`src/rtl/button_reader.sv`:
```
// Debounced pushbutton front end: synchronizer, debounce FSM, press/release/long-press
// pulses and a wrapping press counter, all timed from CLOCK_FREQ.
module button_reader #(
    parameter int unsigned CLOCK_FREQ    = 100000000,
    parameter int unsigned DEBOUNCE_MS   = 10,
    parameter int unsigned LONG_PRESS_MS = 1000
) (
    input  logic        CLK,
    input  logic        RESET,
    input  logic        BUTTON,
    output logic        PRESSED,
    output logic        PRESS,
    output logic        RELEASE,
    output logic        LONG_PRESS,
    output logic [15:0] PRESS_COUNT
);

    localparam logic [31:0] D_CYC  = 32'(CLOCK_FREQ / 32'd1000 * DEBOUNCE_MS);
    localparam logic [31:0] L_CYC  = 32'(CLOCK_FREQ / 32'd1000 * LONG_PRESS_MS);
    localparam logic [31:0] D_LAST = D_CYC - 32'd1;
    localparam logic [31:0] L_LAST = L_CYC - 32'd1;

    typedef enum logic [1:0] {
        UP,
        CHK_DOWN,
        DOWN,
        CHK_UP
    } state_t;

    logic        s1_q, s2_q;
    state_t      state_q, state_d;
    logic [31:0] dcnt_q, dcnt_d;
    logic [31:0] lcnt_q, lcnt_d;
    logic        pressed_q, pressed_d;
    logic        press_q, press_d;
    logic        release_q, release_d;
    logic        long_q, long_d;
    logic [15:0] count_q, count_d;
    logic        go_down, go_up;

    // dcnt holds the number of new-level samples already seen, so the
    // D-th sample is the one that arrives while dcnt == D-1.
    always_comb begin
        state_d   = state_q;
        dcnt_d    = dcnt_q;
        pressed_d = pressed_q;
        press_d   = 1'b0;
        release_d = 1'b0;
        count_d   = count_q;
        go_down   = 1'b0;
        go_up     = 1'b0;
        case (state_q)
            UP: begin
                if (s2_q) begin
                    if (D_CYC == 32'd1) begin
                        go_down = 1'b1;
                    end else begin
                        state_d = CHK_DOWN;
                        dcnt_d  = 32'd1;
                    end
                end
            end
            CHK_DOWN: begin
                if (!s2_q) begin
                    state_d = UP;
                    dcnt_d  = '0;
                end else if (dcnt_q == D_LAST) begin
                    go_down = 1'b1;
                end else begin
                    dcnt_d = dcnt_q + 32'd1;
                end
            end
            DOWN: begin
                if (!s2_q) begin
                    if (D_CYC == 32'd1) begin
                        go_up = 1'b1;
                    end else begin
                        state_d = CHK_UP;
                        dcnt_d  = 32'd1;
                    end
                end
            end
            CHK_UP: begin
                if (s2_q) begin
                    state_d = DOWN;
                    dcnt_d  = '0;
                end else if (dcnt_q == D_LAST) begin
                    go_up = 1'b1;
                end else begin
                    dcnt_d = dcnt_q + 32'd1;
                end
            end
            default: begin
                state_d = UP;
                dcnt_d  = '0;
            end
        endcase
        if (go_down) begin
            state_d   = DOWN;
            dcnt_d    = '0;
            pressed_d = 1'b1;
            press_d   = 1'b1;
            count_d   = count_q + 16'd1;
        end
        if (go_up) begin
            state_d   = UP;
            dcnt_d    = '0;
            pressed_d = 1'b0;
            release_d = 1'b1;
        end
    end

    // Hold timer runs across CHK_UP bounces; only a new accepted press restarts it.
    always_comb begin
        lcnt_d = lcnt_q;
        long_d = 1'b0;
        if (go_down) begin
            lcnt_d = '0;
        end else if (pressed_q && (lcnt_q != '1)) begin
            lcnt_d = lcnt_q + 32'd1;
            long_d = (lcnt_q == L_LAST);
        end
    end

    always_ff @(posedge CLK or posedge RESET) begin
        if (RESET) begin
            s1_q      <= 1'b0;
            s2_q      <= 1'b0;
            state_q   <= UP;
            dcnt_q    <= '0;
            lcnt_q    <= '0;
            pressed_q <= 1'b0;
            press_q   <= 1'b0;
            release_q <= 1'b0;
            long_q    <= 1'b0;
            count_q   <= '0;
        end else begin
            s1_q      <= BUTTON;
            s2_q      <= s1_q;
            state_q   <= state_d;
            dcnt_q    <= dcnt_d;
            lcnt_q    <= lcnt_d;
            pressed_q <= pressed_d;
            press_q   <= press_d;
            release_q <= release_d;
            long_q    <= long_d;
            count_q   <= count_d;
        end
    end

    assign PRESSED     = pressed_q;
    assign PRESS       = press_q;
    assign RELEASE     = release_q;
    assign LONG_PRESS  = long_q;
    assign PRESS_COUNT = count_q;

endmodule
```
`config.mk`:
```
export PLATFORM = asap7
export DESIGN_NAME = button_reader
export DESIGN_NICKNAME = d
export VERILOG_FILES = /design/src/rtl/button_reader.sv
export SDC_FILE = /design/constraint.sdc
export NUM_CORES = 1
export LEC_CHECK = 0
export BUFFER_PORTS_ARGS = -buffer_cell BUFx2_ASAP7_75t_R
export CORE_UTILIZATION = 50
export CORNER = TC
export DETAILED_ROUTE_END_ITERATION = 16
export GPL_ROUTABILITY_DRIVEN = 0
export PLACE_DENSITY = 0.69
export SLEW_MARGIN = 20
export SYNTH_ARGS = -nofsm -noshare
export SYNTH_HDL_FRONTEND = slang
export SYNTH_SLANG_ARGS = --single-unit
```
`constraint.sdc`:
```
# times in ps, capacitances in fF
create_clock -name CLK -period 410 [get_ports CLK]
set_input_delay 41 -clock CLK [delete_from_list [all_inputs] [get_ports CLK]]
set_output_delay 41 -clock CLK [all_outputs]
set_load 1 [all_outputs]
```
== Word level (Yosys, flattened, before mapping) ==
Index checks and enable logic that the tools add are counted.

* Reduce and logical (&&, ||, !) cells: 6
* Muxes and demuxes: 28
* Add/sub/neg operators: 3
* Equal/unequal tests: 10

{| class="wikitable"
|+ Operators with widths
! kind !! number
|-
| 32-bit 2-to-1 mux || 9
|-
| 32-bit case mux with 4 select lines || 1
|-
| 32-bit by 1-bit adder with 32-bit output (second input constant) || 2
|-
| 32-bit by 20-bit == test with 1-bit output (second input constant) || 1
|-
| 32-bit by 27-bit == test with 1-bit output (second input constant) || 1
|-
| 32-bit inequality test (second input constant) || 1
|-
| 16-bit by 1-bit adder with 16-bit output (second input constant) || 1
|-
| 4-bit inequality test (second input constant) || 4
|-
| 2-bit 2-to-1 mux || 6
|-
| 1-bit 2-to-1 mux || 11
|-
| 2-bit case mux with 4 select lines || 1
|-
| 2-bit == test (second input constant) || 2
|-
| 4-bit AND reduction || 1
|-
| 2-bit nonzero test || 2
|-
| 2-bit by 1-bit == test with 1-bit output (second input constant) || 1
|-
| 2-bit zero test || 1
|-
| 2-bit AND reduction || 1
|-
| 1-bit logical AND || 1
|}

* Flip-flop bits (word level): 88
* Output and inout bits: 20
* Logic and storage cells: 57
* Bits of input ports: 3

== Longest topological paths before layout ==
Gate-level depths: netlist of run 1.

* Depth after elaboration: 6
* Depth in mapped cells: 8
* Gate-level depth less buffers: 6

== Least setup slack after synthesis of run 1 ==
OpenSTA, ideal clock, no wires.

* Path kind: register -> register
* From: reg dcnt_q[0]
* To: reg count_q[5] (netlist: PRESS_COUNT[5])
* Slack: 70.0 ps
* Setup time: 25.2 ps
* Cell stages (with the launch flop): 7
* Data arrival time: 314.7 ps
* Path buffers: 1
* Required time: 384.8 ps
* Period minus slack after synthesis: 340.0 ps
* Cell sequence: DFFASRHQNx1 OR4x1 OR5x1 OR4x1 BUFx3 OR5x1 XNOR2x1

* Word-level cells in the longest chain between the ends: 4

{| class="wikitable"
|+ RTL lines
! item !! line !! text
|-
| start, declared || 32 || <nowiki>logic [31:0] dcnt_q, dcnt_d;</nowiki>
|-
| start signal, assigned || 141 || <nowiki>dcnt_q <= dcnt_d;</nowiki>
|-
| 32-bit by 20-bit == test with 1-bit output || 67 || <nowiki>end else if (dcnt_q == D_LAST) begin</nowiki>
|-
| 1-bit 2-to-1 mux || 67 ||
|-
| 1-bit 2-to-1 mux || 64 || <nowiki>if (!s2_q) begin</nowiki>
|-
| 1-bit 2-to-1 mux || 52 || <nowiki>case (state_q)</nowiki>
|-
| end signal, assigned || 147 || <nowiki>count_q <= count_d;</nowiki>
|-
| end, declared || 38 || <nowiki>logic [15:0] count_q, count_d;</nowiki>
|}

Every way passes these cells.
A chain may end at the register's enable or synchronous reset.

== Worst setup path after layout of run 1 ==
* From: reg dcnt_q[1]
* To: reg dcnt_q[12]

* Word-level cells in the longest chain between the ends: 6
* Elaborated cells on any way between the ends: 16
* Those cells by class: 1 x add/sub; 3 x eq/ne; 11 x mux; 1 x reduce/logical

{| class="wikitable"
|+ RTL lines
! item !! line !! text
|-
| 32-bit by 1-bit adder with 32-bit output / 32-bit by 20-bit == test with 1-bit output (equally long branches) || - ||
|-
| 32-bit 2-to-1 mux / 1-bit 2-to-1 mux (equally long branches) || 67, 87 ||
|-
| 32-bit 2-to-1 mux, or another cell as far along || 84 || <nowiki>if (s2_q) begin</nowiki>
|-
| 32-bit case mux with 4 select lines / 1-bit 2-to-1 mux (equally long branches) || 52 ||
|-
| 32-bit 2-to-1 mux / 4-bit inequality test (equally long branches) || - ||
|-
| 32-bit 2-to-1 mux / 2-bit AND reduction (equally long branches) || - ||
|}

Parallel ways exist; a longest one is shown, timed or not.

==> impl_metrics.ini, run 1 <==
[worst_hold_path]
min_path_cells = 3
hold_end = s1_q
min_from = BUTTON
holdCritPathClass = in -> reg

[synth]
avgSynthCellArea_sq_um = 0.148
synth.area.top_cells = DFFASRHQNx1 (47%), OR3x1 (5.6%), OAI21x1 (5.4%)
yosysTopAreaCellShare_pct = 46.6
yosys.area_share.simple_pct = 27.9
syn_area_sq_um = 71.6
synth_largest_area_cell = DFFASRHQNx1
synth-compound-area-share_pct = 14.7
synth_comb_area_leader = simple AND/OR/NAND/NOR gates
ys_seq_area_share_pct = 46.6
yosys_warnings = 1
synthCells = 483
synth_seq_cells = 88
synth_xor_area_share_pct = 5.42
ys_types = 30
synth-adder-area-share_pct = 0

[clock_tree]
cts_tree = done
cts-htree-levels = 3
cts_buffer_depth = 2
cts-root-buf = BUFx4
path_clk_slew_ps = 28
cts_buffers = 9
cts_setup_buffers = 0
cts_sinks = 88
clkLatencyLatePin_ps = 66

[detailed_routing]
wl_per_cell_microns = 1.81
viasPerCell = 7.21
drc = 0
drtPass1Iterations = 3
routed_wl_microns = 1230
antenna_left = 0
vias = 4907
drt-initial-drc-count = 125

[setup_path]
r2r_slack_ps = 34
start_kind = register
critPathCaptureType = register
cp_max_fo = 18
r2r_cells = 6
worst_ep_arrival_time_ps = 436
crit_required_ps = 470
reg2reg_to = dcnt_q[12]
crit_type = reg -> reg
worstReg2RegStart = dcnt_q[1]

[power]
power_mw = 0.326
powerDensity_nw_per_um2 = 4060
irDropWorstVdd_mv = 1.59
leakagePower_nw = 57.5

[place]
port_buffers = 22
dp_slack_ps = 40.6
dpl_cell_area_sq_um = 78.3
placed_cells = 662
post-dp-hpwl_microns = 863

[run_status]
outcome = finished clean

[sta]
tightest_slew_ps = 146
fin_crit_sh_pct = 91.8
setup_viol = 0
hold_ws_ps = 6.25
finalCriticalPeriod_ps = 376
hold_viol = 0
timing.final.ws_setup_ps = 33.7
worst_slew_margin_rel_pct = 54.3
grt_setup_unrepaired = no
finalMaxSlewViolations = 0
finalSetupTns_ps = 0
clock_skew_ps = 5.17
fmax_mhz = 2660

[cells_and_area]
final_layout_size_suffix_gt1_share_pct = 23.8
fin_util_pct = 56.7
final_cell_mix = DFFASRHQNx1 (88), TIEHIx1 (88), INVx1 (48)
diodes = 0
fin_nets = 591
final_cells = 681
area_growth_pct = 12.3
fin_area_sq_um = 80.4

[global_routing]
grt_max_degree = 59
grt_pass1_vias = 4417
grt_pass1_wl_microns = 2060
track_usage_pct = 7.99
overflow = 0

[die]
core-area_sq_um = 142
die_area_sq_um = 195
io_pins = 23
start_util_pct = 50.5
fp.dieW_microns = 14.0
num_rows = 44
die_h_microns = 14.0

[run]
maxCapViolCount = 0
==> repair_timing <==
item / in CTS / in global routing
resized for setup: 0 / 0
endpoints found under the hold margin: 1 / 1
hold buffers: 2 / 1
==> kinds of logic after synthesis <==
group                     after synthesis
xor gates and xnor gates               24
buffers and inverters                  72
DFF                                    88
other                                   1
AOI/OAI and AO/OA                      86
and+or+nand+nor                       212
==> metal layers <==
| layer | track usage, % | wire length [microns] | vias to the layer above |
|---|---|---|---|
| M3 | 15.3 | 598 | 241 |
| M1 | - | - | 1836 |
| M4 | 1.84 | 97 | 24 |
| M7 | 0 | 0 | - |
| M5 | 2.30 | 24 | 0 |
| M6 | 0 | 0 | 0 |
| M2 | 19.8 | 513 | 2806 |
==> flip-flops by register name, summed over array words and instances (netlist names) <==
register,flops
PRESS,1
PRESS_COUNT,16
lcnt_q,32
s1_q,1
state_q,2
LONG_PRESS,1
PRESSED,1
RELEASE,1
dcnt_q,32
s2_q,1
==> synth_stat cells, drive strengths merged <==
library cell / n
NOR2: 18
AND5: 6
AO22: 2
OR4: 27
AOI21: 4
OA31: 2
OAI21: 33
OR3: 46
OR5: 9
AOI211: 2
NAND2: 13
INV: 49
OR2: 19
AOI22: 1
XNOR2: 18
AND4: 18
AND3: 35
BUF: 23
OA21: 10
XOR2: 6
TIEHI: 1
AO31: 3
AO211: 1
OA211: 20
NOR3: 4
DFFASRHQN: 88
AND2: 17
AO21: 8
==> critical path, cell delays in order, from the launching register on <==
cell	delay (ps)
DFFASRHQNx1	79
OR4x1	60
OR5x1	53
OR4x1	42
AO21x1	59
BUFx3	48
AND2x2	26
==> how the worst max path moves through the flow <==
| stage | startpoint | endpoint | slack, ps | cells after the start |
|---|---|---|---|---|
| floorplan | dcnt_q[0] | PRESS_COUNT[5] | 70 | 6 |
| global placement | dcnt_q[1] | dcnt_q[12] | 46 | 6 |
| detailed placement | dcnt_q[1] | dcnt_q[4] | 41 | 6 |
| CTS | dcnt_q[1] | dcnt_q[12] | 37 | 6 |
| global route | dcnt_q[1] | dcnt_q[12] | 23 | 6 |
| finish | dcnt_q[1] | dcnt_q[12] | 34 | 6 |
==> power breakdown <==
part	internal (mW)	switching, mW
sequential	0.140	0.00187
combinational	0.00555	0.0166
clock	0.0741	0.0878
total	0.220	0.106
==> area by class of cell <==
cell class | count | area, sq um
clock buffers | 13 | 1.57
tie cells | 88 | 3.85
well taps | 88 | 2.57
flip-flops and latches | 88 | 33.4
inverters | 49 | 2.16
repair buffers | 30 | 2.32
fillers | 714 | 61.4
multi-input cells | 322 | 34.3
clock inverters | 3 | 0.262
No activity file was read; power rests on OpenSTA's default activity.
==> inputs of run 2 (changes only) <==
==> constraint.sdc (replaced) <==
# times in ps, capacitances in fF
create_clock -name CLK -period 360 [get_ports CLK]
set_input_delay 36 -clock CLK [delete_from_list [all_inputs] [get_ports CLK]]
set_output_delay 36 -clock CLK [all_outputs]
set_load 1 [all_outputs]
==> run 2 against run 1 <==
Compared with the run above: final cell count increased by 2.1%; die area is the same; via count grew 0.29%; critical path depth stayed put; sequential share of layout area shrank 0.50 points; total power up 5.6%; non-clock buffer count up 15; register-to-register slack got worse by 6 ps; first-iteration DRC count down 18%; largest power group is now sequential cells; fmax is 13% higher; worst setup slack got worse by 6.4 ps.
==> impl_metrics.ini, run 2 (synthesized netlist as in run 1, its figures left out) <==
[power]
comb_power_share_pct = 7.8
p_clk_share_pct = 45.2
leakagePower_nw = 60.0
p_int_mw = 0.231
powerDensity_nw_per_um2 = 4230
switching_share_pct = 33.1
irDropWorstVdd_mv = 1.45
sequentialPowerShare_pct = 47.0
p_sw_mw = 0.114

[sta]
finalMaxSlewViolations = 0
finalCriticalPeriod_ps = 333
fmax_mhz = 3010
finalSetupTns_ps = 0
fin_crit_sh_pct = 92.4
worst_slew_margin_rel_pct = 62.8
setup_viol = 0
hold_viol = 0
tightest_slew_ps = 119
grt_setup_unrepaired = no
clock_skew_ps = 4.10

[detailed_routing]
viasPerCell = 7.08
antenna_left = 0
wl_m2_microns = 506
drtPass1Iterations = 4
drc = 0
wl_per_cell_microns = 1.83
vias = 4921
routed_wl_microns = 1270
wl_m4_microns = 87
m3_length_microns = 649
drt-initial-drc-count = 103

[die]
io_pins = 23
core-area_sq_um = 142
die_area_sq_um = 195
fp.dieW_microns = 14.0
start_util_pct = 50.5
die_h_microns = 14.0
num_rows = 44

[place]
port_buffers = 22
post-dp-hpwl_microns = 910

[setup_path]
critPathCaptureType = register
start_kind = register
worst_ep_arrival_time_ps = 391
crit_type = reg -> reg
cp_max_fo = 17
crit_required_ps = 418

[cells_and_area]
diodes = 0
area_growth_pct = 13.7
final_layout_size_suffix_gt1_share_pct = 25.5
fin_nets = 606
fillers = 754
fin_util_pct = 57.4
final_cell_mix = DFFASRHQNx1 (88), TIEHIx1 (88), INVx1 (48)

[run_status]
outcome = finished clean

[clock_tree]
clkLatencyLatePin_ps = 64
cts_sinks = 88
path_clk_slew_ps = 25
cts_tree = done
cts-root-buf = BUFx4
cts_setup_buffers = 0
cts_buffer_depth = 2
cts_buffers = 9
cts-htree-levels = 3

[global_routing]
track_usage_pct = 8.27
grt_pass1_wl_microns = 2110
overflow = 0
grt_max_degree = 65
grt_pass1_vias = 4519

[worst_hold_path]
holdCritPathClass = in -> async

[run]
maxCapViolCount = 0
[run 2: cell types whose count changed in the layout (fill, tap and decap cells not counted)]
cell	delta
BUFx6f	+1
BUFx2	+2
INVx4	-1
INVx5	-1
BUFx3	+13
INVx3	+2
BUFx10	-2
[run 2: cell type report]
cell class	instances	area [sq um]	share of cell area, %
Clock inverter	3	0.219	0.269
Tap cell	88	2.57	3.15
Multi-Input combinational cell	322	34.3	42.2
Tie cell	88	3.85	4.73
Sequential cell	88	33.4	41.0
Timing Repair Buffer	45	3.67	4.52
Clock buffer	12	1.24	1.52
Inverter	49	2.16	2.65
[run 2: worst paths after layout]
kind | cells after the start | startpoint | slack [ps] | to
max in group asynchronous | 4 | RESET | 245 | lcnt_q[7]
worst min register to register | 1 | s1_q | 48 | s2_q
worst max register to register | 6 | lcnt_q[26] | 27 | lcnt_q[2]
worst min-delay path | 3 | RESET | 8 | PRESS_COUNT[14]
min in group CLK | 4 | BUTTON | 22 | s1_q
worst max-delay path | 6 | lcnt_q[26] | 27 | lcnt_q[2]
[run 2: worst max-delay path: stages, from the launching register on]
cell         delay (ps)
DFFASRHQNx1          79
OR5x1                67
NOR3x1               29
AO31x2               55
BUFx3                40
OAI21x1              12
OA211x2              39
[run 2: repair_timing]
action / CTS / global route
gates resized for setup: 0 / 0
hold buffers: 3 / 1
hold endpoints to repair: 25 / 1
[run 2: through the flow]
stage,setup WS (ps),std cells,hold WS [ps],cell area (sq um),power (mW)
after floorplan,20.0,570,25.6,75.4,0.189
after global placement,39.4,676,41.7,79.6,0.193
after detailed placement,36.9,676,41.7,79.6,0.193
after global routing,19.7,695,4.66,81.4,0.360
final,27.3,695,7.95,81.4,0.345
after CTS,31.2,694,1.96,81.3,0.348
[run 2: routing by layer]
| metal | part of all wire (%) | up-vias | global-route usage [%] |
|---|---|---|---|
| M7 | 0 | - | 0 |
| M6 | 0 | 0 | 0 |
| M5 | 1.9 | 0 | 2.35 |
| M4 | 6.9 | 27 | 1.57 |
| M3 | 51 | 232 | 16.5 |
| M2 | 40 | 2799 | 20.0 |
| M1 | - | 1863 | - |
[run 2: power groups by stage]
stage                     combinational, mW  sequential (mW)  clock [mW]
final                                0.0269            0.162       0.156
after global routing                 0.0289            0.162       0.169
after CTS                            0.0264            0.162       0.160
after detailed placement             0.0258            0.167           0
after global placement               0.0257            0.167           0
after floorplan                      0.0209            0.168           0
==> inputs of run 3 (changes only) <==
--- a/config.mk
+++ b/config.mk
@@ -6,6 +6,7 @@
 export NUM_CORES = 1
 export LEC_CHECK = 0
 export BUFFER_PORTS_ARGS = -buffer_cell BUFx2_ASAP7_75t_R
+export CORE_MARGIN = 0.5
 export CORE_UTILIZATION = 50
 export CORNER = TC
 export DETAILED_ROUTE_END_ITERATION = 16
==> run 3 against run 2 <==
Compared with the run above: clock skew up 1.1 ps; largest cell class unchanged; critical endpoint is now dcnt_q[29]; non-clock buffer count increased by 4; critical path type unchanged; critical path depth stayed put; core utilization increased by 0.80 points.
==> impl_metrics.ini, run 3 (synthesized netlist as in run 1, its figures left out) <==
[clock_tree]
cts_sinks = 88
cts_resized = 0
clkLatencyLatePin_ps = 65
cts_tree = done
ctsHoldBuffers = 2
cts_buffers = 9
cts-htree-levels = 3
cts-root-buf = BUFx4
cts_setup_buffers = 0
path_clk_slew_ps = 25
cts_buffer_depth = 2

[sta]
setup_viol = 0
fin_crit_sh_pct = 93.5
tightest_slew_ps = 145
clock_skew_ps = 5.20
finalMaxSlewViolations = 0
timing.final.ws_setup_ps = 23.4
hold_viol = 0
fmax_mhz = 2970
worst_slew_margin_rel_pct = 54.6
grt_setup_unrepaired = no
finalSetupTns_ps = 0
finalCriticalPeriod_ps = 337

[cells_and_area]
area_growth_pct = 14.8
diodes = 0
final_layout_size_suffix_gt1_share_pct = 26.0
final_cell_mix = DFFASRHQNx1 (88), TIEHIx1 (88), INVx1 (48)
fin_nets = 610

[global_routing]
grt_pass1_vias = 4526
overflow = 0
track_usage_pct = 9.80
grt_max_degree = 39
grt_pass1_wl_microns = 2120

[die]
io_pins = 23
start_util_pct = 50.7
fp.dieW_microns = 13.0
die_area_sq_um = 168
die_h_microns = 13.0
num_rows = 44
core-area_sq_um = 141

[power]
p_int_mw = 0.263
leakagePower_nw = 61.3
power_mw = 0.377
sequentialPowerShare_pct = 42.8
comb_power_share_pct = 7.3
p_clk_share_pct = 49.8
switching_share_pct = 30.3
p_sw_mw = 0.114
irDropWorstVdd_mv = 2.44
powerDensity_nw_per_um2 = 4590

[setup_path]
crit_required_ps = 420
path_common_cell = OR4x1
worstReg2RegStart = dcnt_q[3]
path_delay_family = simple AND/OR/NAND/NOR gates
worst_ep_arrival_time_ps = 397
slowest_stage = DFFASRHQNx1
worst-path-buf-inv = 1
max_stage_delay_ps = 71
crit_start = dcnt_q[3]
critPathCaptureType = register
start_kind = register
cp_max_fo = 28
crit_type = reg -> reg
cp_cell_sequence = OR4x1 > OR5x1 > OR4x1 > AO21x1 > BUFx3 > OA211x2

[detailed_routing]
vias = 4960
drt-initial-drc-count = 164
drtPass1Iterations = 2
routed_wl_microns = 1260
drc = 0
antenna_left = 0
wl_per_cell_microns = 1.81
viasPerCell = 7.10

[run_status]
outcome = finished clean

[place]
dp_slack_ps = 31.7
port_buffers = 22
post-dp-hpwl_microns = 908

[run]
maxCapViolCount = 0

[worst_hold_path]
holdCritPathClass = in -> async
run 3: changes by cell type in the layout (fill, tap and decap cells not counted), sizes merged:
cell  change
BUF       +6
INV       -2
run 3: per-stage QoR:
| stage | utilization (%) | instance area (sq um) | cells | hold slack, ps |
|---|---|---|---|---|
| after floorplan | - | 75.4 | 570 | 25.6 |
| after global placement | 56.7 | 80.0 | 681 | 41.4 |
| after detailed placement | 56.7 | 80.0 | 681 | 41.5 |
| after CTS | 58.1 | 82.1 | 698 | 0.574 |
| after global routing | 58.2 | 82.1 | 699 | 1.36 |
| final | 58.2 | 82.1 | 699 | 2.32 |
run 3: area by class of cell:
class	instances	area [sq um]
flip-flops and latches	88	33.4
inverters	49	2.16
multi-input cells	322	34.3
clock buffers	14	1.82
fillers	743	59.0
well taps	88	2.57
repair buffers	49	3.98
clock inverters	1	0.0875
tie cells	88	3.85
run 3: worst paths after layout:
check	end	slack, ps	cells after the start
worst max-delay path	dcnt_q[29]	23	6
worst min-delay path	lcnt_q[16]	2	2
worst max register to register	dcnt_q[29]	23	6
worst min register to register	s2_q	48	1
max in group asynchronous	dcnt_q[25]	251	3
min in group CLK	s1_q	20	4
run 3: metal layers:
layer | vias up | GRT usage (%) | wire length [microns]
M7 | - | 0 | 0
M6 | 0 | 0 | 0
M5 | 0 | 2.77 | 23
M4 | 24 | 1.98 | 106
M3 | 272 | 19.0 | 637
M2 | 2792 | 24.6 | 497
M1 | 1872 | - | -
run 3: worst register-to-register path: cells and delay by family, from the launching register on:
kind	cells	stage delay [ps]
AO/OA/AOI/OAI	2	85
buffers and inverters	1	39
flip-flops	1	71
AND/OR/NAND/NOR	3	139
run 3: power by group through the flow:
stage | sequential (mW) | combinational (mW) | clock [mW]
after detailed placement | 0.167 | 0.0268 | 0
after CTS | 0.161 | 0.0272 | 0.191
after global placement | 0.167 | 0.0266 | 0
after global routing | 0.161 | 0.0298 | 0.201
after floorplan | 0.168 | 0.0209 | 0
final | 0.161 | 0.0276 | 0.188
